## src/rtl/pipe_addsub.sv

```systemverilog
// Pipelined WIDTH-bit adder/subtractor: the carry chain is cut into STAGES chunks,
// one chunk resolved per stage, with a single global stall driven by the output handshake.

module pipe_addsub_chunk #(
    parameter int C = 8
) (
    input  logic [C-1:0] a_c,
    input  logic [C-1:0] b_c,
    input  logic         c_in,
    output logic [C-1:0] s_c,
    output logic         c_out
);
    logic [C:0] t;

    always_comb begin
        t     = {1'b0, a_c} + {1'b0, b_c} + {{C{1'b0}}, c_in};
        s_c   = t[C-1:0];
        c_out = t[C];
    end
endmodule

module pipe_addsub #(
    parameter int WIDTH  = 32,
    parameter int STAGES = 4
) (
    input  logic             clk,
    input  logic             rst_n,
    input  logic             in_valid,
    output logic             in_ready,
    input  logic [WIDTH-1:0] a,
    input  logic [WIDTH-1:0] b,
    input  logic             cin,
    input  logic             sub,
    output logic             out_valid,
    input  logic             out_ready,
    output logic [WIDTH-1:0] sum,
    output logic             cout,
    output logic             overflow,
    output logic             zero
);
    localparam int C = WIDTH / STAGES;

    // *_q: stage registers; *_d: what stage k consumes; res_n/c_n: what stage k produces
    logic [STAGES-1:0][WIDTH-1:0] a_q, b_q, res_q;
    logic [STAGES-1:0]            c_q;
    logic [STAGES-1:0]            vld_pipe;
    logic [STAGES-1:0][WIDTH-1:0] a_d, b_d, res_d, res_n;
    logic [STAGES-1:0]            c_d;
    logic [C-1:0]                 chunk_s [STAGES];
    logic                         c_n     [STAGES];
    logic                         en;
    logic                         ovf_n;

    assign en        = !out_valid || out_ready;
    assign in_ready  = en;
    assign out_valid = vld_pipe[STAGES-1];
    assign sum       = res_q[STAGES-1];

    always_comb begin
        a_d      = '0;
        b_d      = '0;
        res_d    = '0;
        c_d      = '0;
        a_d[0]   = a;
        b_d[0]   = sub ? ~b : b;
        c_d[0]   = cin ^ sub;
        for (int k = 1; k < STAGES; k++) begin
            a_d[k]   = a_q[k-1];
            b_d[k]   = b_q[k-1];
            res_d[k] = res_q[k-1];
            c_d[k]   = c_q[k-1];
        end
    end

    for (genvar k = 0; k < STAGES; k++) begin : g_chunk
        pipe_addsub_chunk #(.C(C)) u_chunk (
            .a_c   (a_d[k][k*C +: C]),
            .b_c   (b_d[k][k*C +: C]),
            .c_in  (c_d[k]),
            .s_c   (chunk_s[k]),
            .c_out (c_n[k])
        );
    end

    always_comb begin
        res_n = res_d;
        for (int k = 0; k < STAGES; k++)
            res_n[k][k*C +: C] = chunk_s[k];
    end

    // The top operand bits are still carried into the last stage, so overflow is resolved there
    assign ovf_n = (a_d[STAGES-1][WIDTH-1] == b_d[STAGES-1][WIDTH-1]) &&
                   (res_n[STAGES-1][WIDTH-1] != a_d[STAGES-1][WIDTH-1]);

    always_ff @(posedge clk or negedge rst_n) begin
        if (!rst_n) begin
            vld_pipe <= '0;
            a_q      <= '0;
            b_q      <= '0;
            res_q    <= '0;
            c_q      <= '0;
            cout     <= 1'b0;
            overflow <= 1'b0;
            zero     <= 1'b0;
        end else if (en) begin
            vld_pipe[0] <= in_valid;
            for (int k = 1; k < STAGES; k++)
                vld_pipe[k] <= vld_pipe[k-1];
            a_q   <= a_d;
            b_q   <= b_d;
            res_q <= res_n;
            for (int k = 0; k < STAGES; k++)
                c_q[k] <= c_n[k];
            cout     <= c_n[STAGES-1];
            overflow <= ovf_n;
            zero     <= (res_n[STAGES-1] == '0);
        end
    end

    // Last-stage operand/carry copies and already-consumed low chunks are never read
    logic unused_pipe;
    assign unused_pipe = ^{a_q, b_q, c_q};
endmodule

```

## config.mk

```make
export PLATFORM = ihp-sg13g2
export DESIGN_NAME = pipe_addsub
export DESIGN_NICKNAME = d
export VERILOG_FILES = /design/src/rtl/pipe_addsub.sv
export SDC_FILE = /design/constraint.sdc
export NUM_CORES = 1
export LEC_CHECK = 0
export ABC_AREA = 0
export BUFFER_PORTS_ARGS = -buffer_cell sg13g2_buf_2
export CAP_MARGIN = 30
export CORE_ASPECT_RATIO = 2
export CORE_MARGIN = 20
export CORE_UTILIZATION = 30
export CTS_CLUSTER_SIZE = 5
export DETAILED_ROUTE_END_ITERATION = 10
export PLACE_DENSITY = 0.45
export SLEW_MARGIN = 5
export SYNTH_ARGS = -nofsm -noshare
export SYNTH_HDL_FRONTEND = slang
export SYNTH_HIERARCHICAL = 1
export SYNTH_SLANG_ARGS = --single-unit
```

## constraint.sdc

```tcl
create_clock -name clk -period 1.7 [get_ports clk]
set_clock_uncertainty 0.05 [all_clocks]
set_input_delay 0.085 -clock clk [delete_from_list [all_inputs] [get_ports clk]]
set_output_delay 0.085 -clock clk [all_outputs]
set_load 0.01 [all_outputs]
```

==> impl_metrics.toml <==
[status]
status = "finished, violations left"
violations = "fanout limit"

[final_layout]
final_util_pct = 37.9
fin_cells = 1074
syn2layout_area_growth_pct = 24.3
final_layout_size_suffix_gt1_share_pct = 17.0
diodes = 0
nets = 1140

[pwr]
p_leak_nw = 2330
power_density_mw_per_mm2 = 984
max-vdd-ir-drop_mv = 13.6
total_power_mw = 20.9

[clocking]
cts_tree = "built"
numClockSinks = 186
htree_levels = 5
cts_buffers = 49
clk_pin_slew_ns = 0.02
cts-root-buf = "buf_16"
clockBufferDepth = 3
clock_latency_ns = 0.30

[floorplan]
design.die.area_mm2 = 0.0788
tap_cells = 0
rows = 88
die-height_um = 378
core_region_area_mm2 = 0.0560
fp.dieW_um = 209
io_pins = 107
start_util_pct = 30.5

[logic_synthesis]
syn-instance-count = 798
ys_warn_count = 7
synth-seq-area-share_pct = 53.3
synth_top_area_cell = "dfrbpq_1"
yosysTopAreaCellShare_pct = 53.3
netlist_area_mm2 = 0.0171
synth.avg_cell_area_um2 = 21.4
synth.distinct_cells = 30
synth_area_leaders = "dfrbpq_1 (53%), mux2_1 (17%), xnor2_1 (5.1%)"
syn_nets = 868
netlist_top_cells_count = "dfrbpq_1 (186), mux2_1 (163), o21ai_1 (77), xnor2_1 (60), nand2_1 (57)"
ys_seq_elements = 186
yosysMostFrequentCell = "dfrbpq_1"
synthFlopType = "dfrbpq_1"

[routing]
drt_iter0_markers = 270
first_pass_iters = 4
routed_wl_um = 32900
antenna_left = 0
vias_per_cell = 6.04
vias = 6488
wl_per_cell_um = 30.6
drc_errors = 0

[timing]
fin_crit_sh_pct = 96.8
hold_violations = 0
drv_slew = 0
setup_viol = 0
drv_fanout = 1
fin_crit_ns = 1.65
max_freq_mhz = 608
worst_pin_slew_ns = 0.413
slew_headroom_pct = 83.5
rsz0062_at_grt = "true"

[placed_design]
numPortBuffers = 106
gp_congestion = 0.494
post-place-cells = 963
dp_hpwl_um = 26000

[setup_path]
reg2reg_slack_ns = 0.05
endpoint_kind = "flop"
worst_ep_arrival_time_ns = 1.77
start_kind = "flop"
path_class = "reg -> reg"
worst_r2r_startpoint = "a_d[120]"
critPathCapture = "zero"
crit_start = "a_d[120]"
r2r_end = "zero"
r2r_cells = 10
worstPathRequired_ns = 1.82
worst-path-max-fanout = 5

[global_route]
track_usage_pct = 5.69
grt_max_degree = 17
grt_overflow = 0
grt_antenna_before_repair = 0
grt_pass1_wl_um = 49700
grt_pass1_vias = 6961

[flow_run]
drv_cap = 0

[hold_path]
hp-class = "in -> reg"
-- worst max-delay path, cell delays in order, from the launching register on --
cell and delay (ns):
dfrbpq_1 0.20, o21ai_1 0.16, buf_1 0.11, and3_1 0.16, a21o_1 0.11, a21o_1 0.12, nand3_1 0.12, nor4_2 0.14
nand4_1 0.17, nor3_2 0.09, a21o_1 0.09
-- per-layer routing --
layer   track usage (%)  part of all wire [%]  wire, um  vias to the layer above
Metal5                0                     0         0                        -
Metal4                0                   1.2       387                        0
Metal3             8.28                    40     13100                       54
Metal2             15.1                    59     19400                     2917
Metal1                -                     -         -                     3517
-- report_power, final --
group | switching (mW) | internal [mW]
Clock | 1.60 | 4.18
Combinational | 2.48 | 2.98
Sequential | 1.04 | 8.61
Total | 5.12 | 15.8
-- cell usage in the layout, fill, tap and decap left out --
cell type	synthesis	routed
a21o_1	25	25
a21oi_1	20	20
a221oi_1	12	12
a22oi_1	5	5
and2_1	16	16
and3_1	4	4
buf_1	4	78
buf_16	6	49
buf_2	2	119
buf_4	7	4
buf_8	13	2
dfrbpq_1	186	184
dfrbpq_2	0	2
dlygate4sd3_1	0	50
inv_1	20	26
inv_8	1	1
mux2_1	163	163
nand2_1	57	57
nand2b_1	5	5
nand3_1	8	8
nand3b_1	4	4
nand4_1	6	6
nor2_1	33	33
nor2b_1	1	1
nor2b_2	1	1
nor3_2	0	1
nor4_1	16	12
nor4_2	0	4
o21ai_1	77	77
or2_1	12	12
or3_1	4	4
xnor2_1	60	60
xor2_1	29	29
-- worst min path at each step --
stage / start / end / cells past startpoint
finish: a[0] / res_d[32] / 3
global route: a[0] / res_d[32] / 3
CTS: rst_n / a_d[59] / 2
detailed placement: a[13] / a_d[45] / 2
global placement: vld_pipe[2] / vld_pipe[3] / 1
floorplan: rst_n / a_d[120] / 0
-- stage by stage --
step	cell area [um2]	setup TNS, ns	hold WS, ns	worst slack (ns)
floorplan	17100	0	0.132	0.236
global placement	18100	0	0.222	0.0863
detailed placement	18100	-0.0191	0.224	-0.0191
CTS	21200	0	0.000560	0.00225
global route	21200	-0.0403	0.0136	-0.0403
finish	21200	0	0.0449	0.0539
-- state kept, by name, indices dropped and copies added, names as in the netlist, 3 cells and up --
register  flops
res_d        48
sum          32
vld_pipe      4
a_d          48
c_q           3
b_d          48
-- logic make-up (layout without fill, tap and decap cells) --
kind of cell | count (synthesis) | count (layout) | synth area share [%]
muxes | 163 | 163 | 17.3
and+or+nand+nor | 168 | 168 | 8.47
AOI/OAI and AO/OA | 139 | 139 | 8.34
DFF | 186 | 186 | 53.3
xor gates and xnor gates | 89 | 89 | 7.56
buffers and inverters | 53 | 329 | 5.00
-- cell type report --
class | instances | area [um2]
clock buffer | 49 | 2220
clock inverter | 6 | 32.7
fill | 3481 | 34800
inverter | 21 | 127
multi-input combinational | 559 | 7170
sequential | 186 | 9120
timing repair buffer | 253 | 2570
-- what timing repair did --
item,in CTS,in global routing
hold buffers,49,1
setup buffers,1,5
pin swaps,0,10
resized for setup,2,5
hold endpoints to repair,49,1
setup endpoints to repair,1,1
(Power assumes the default switching activity.)
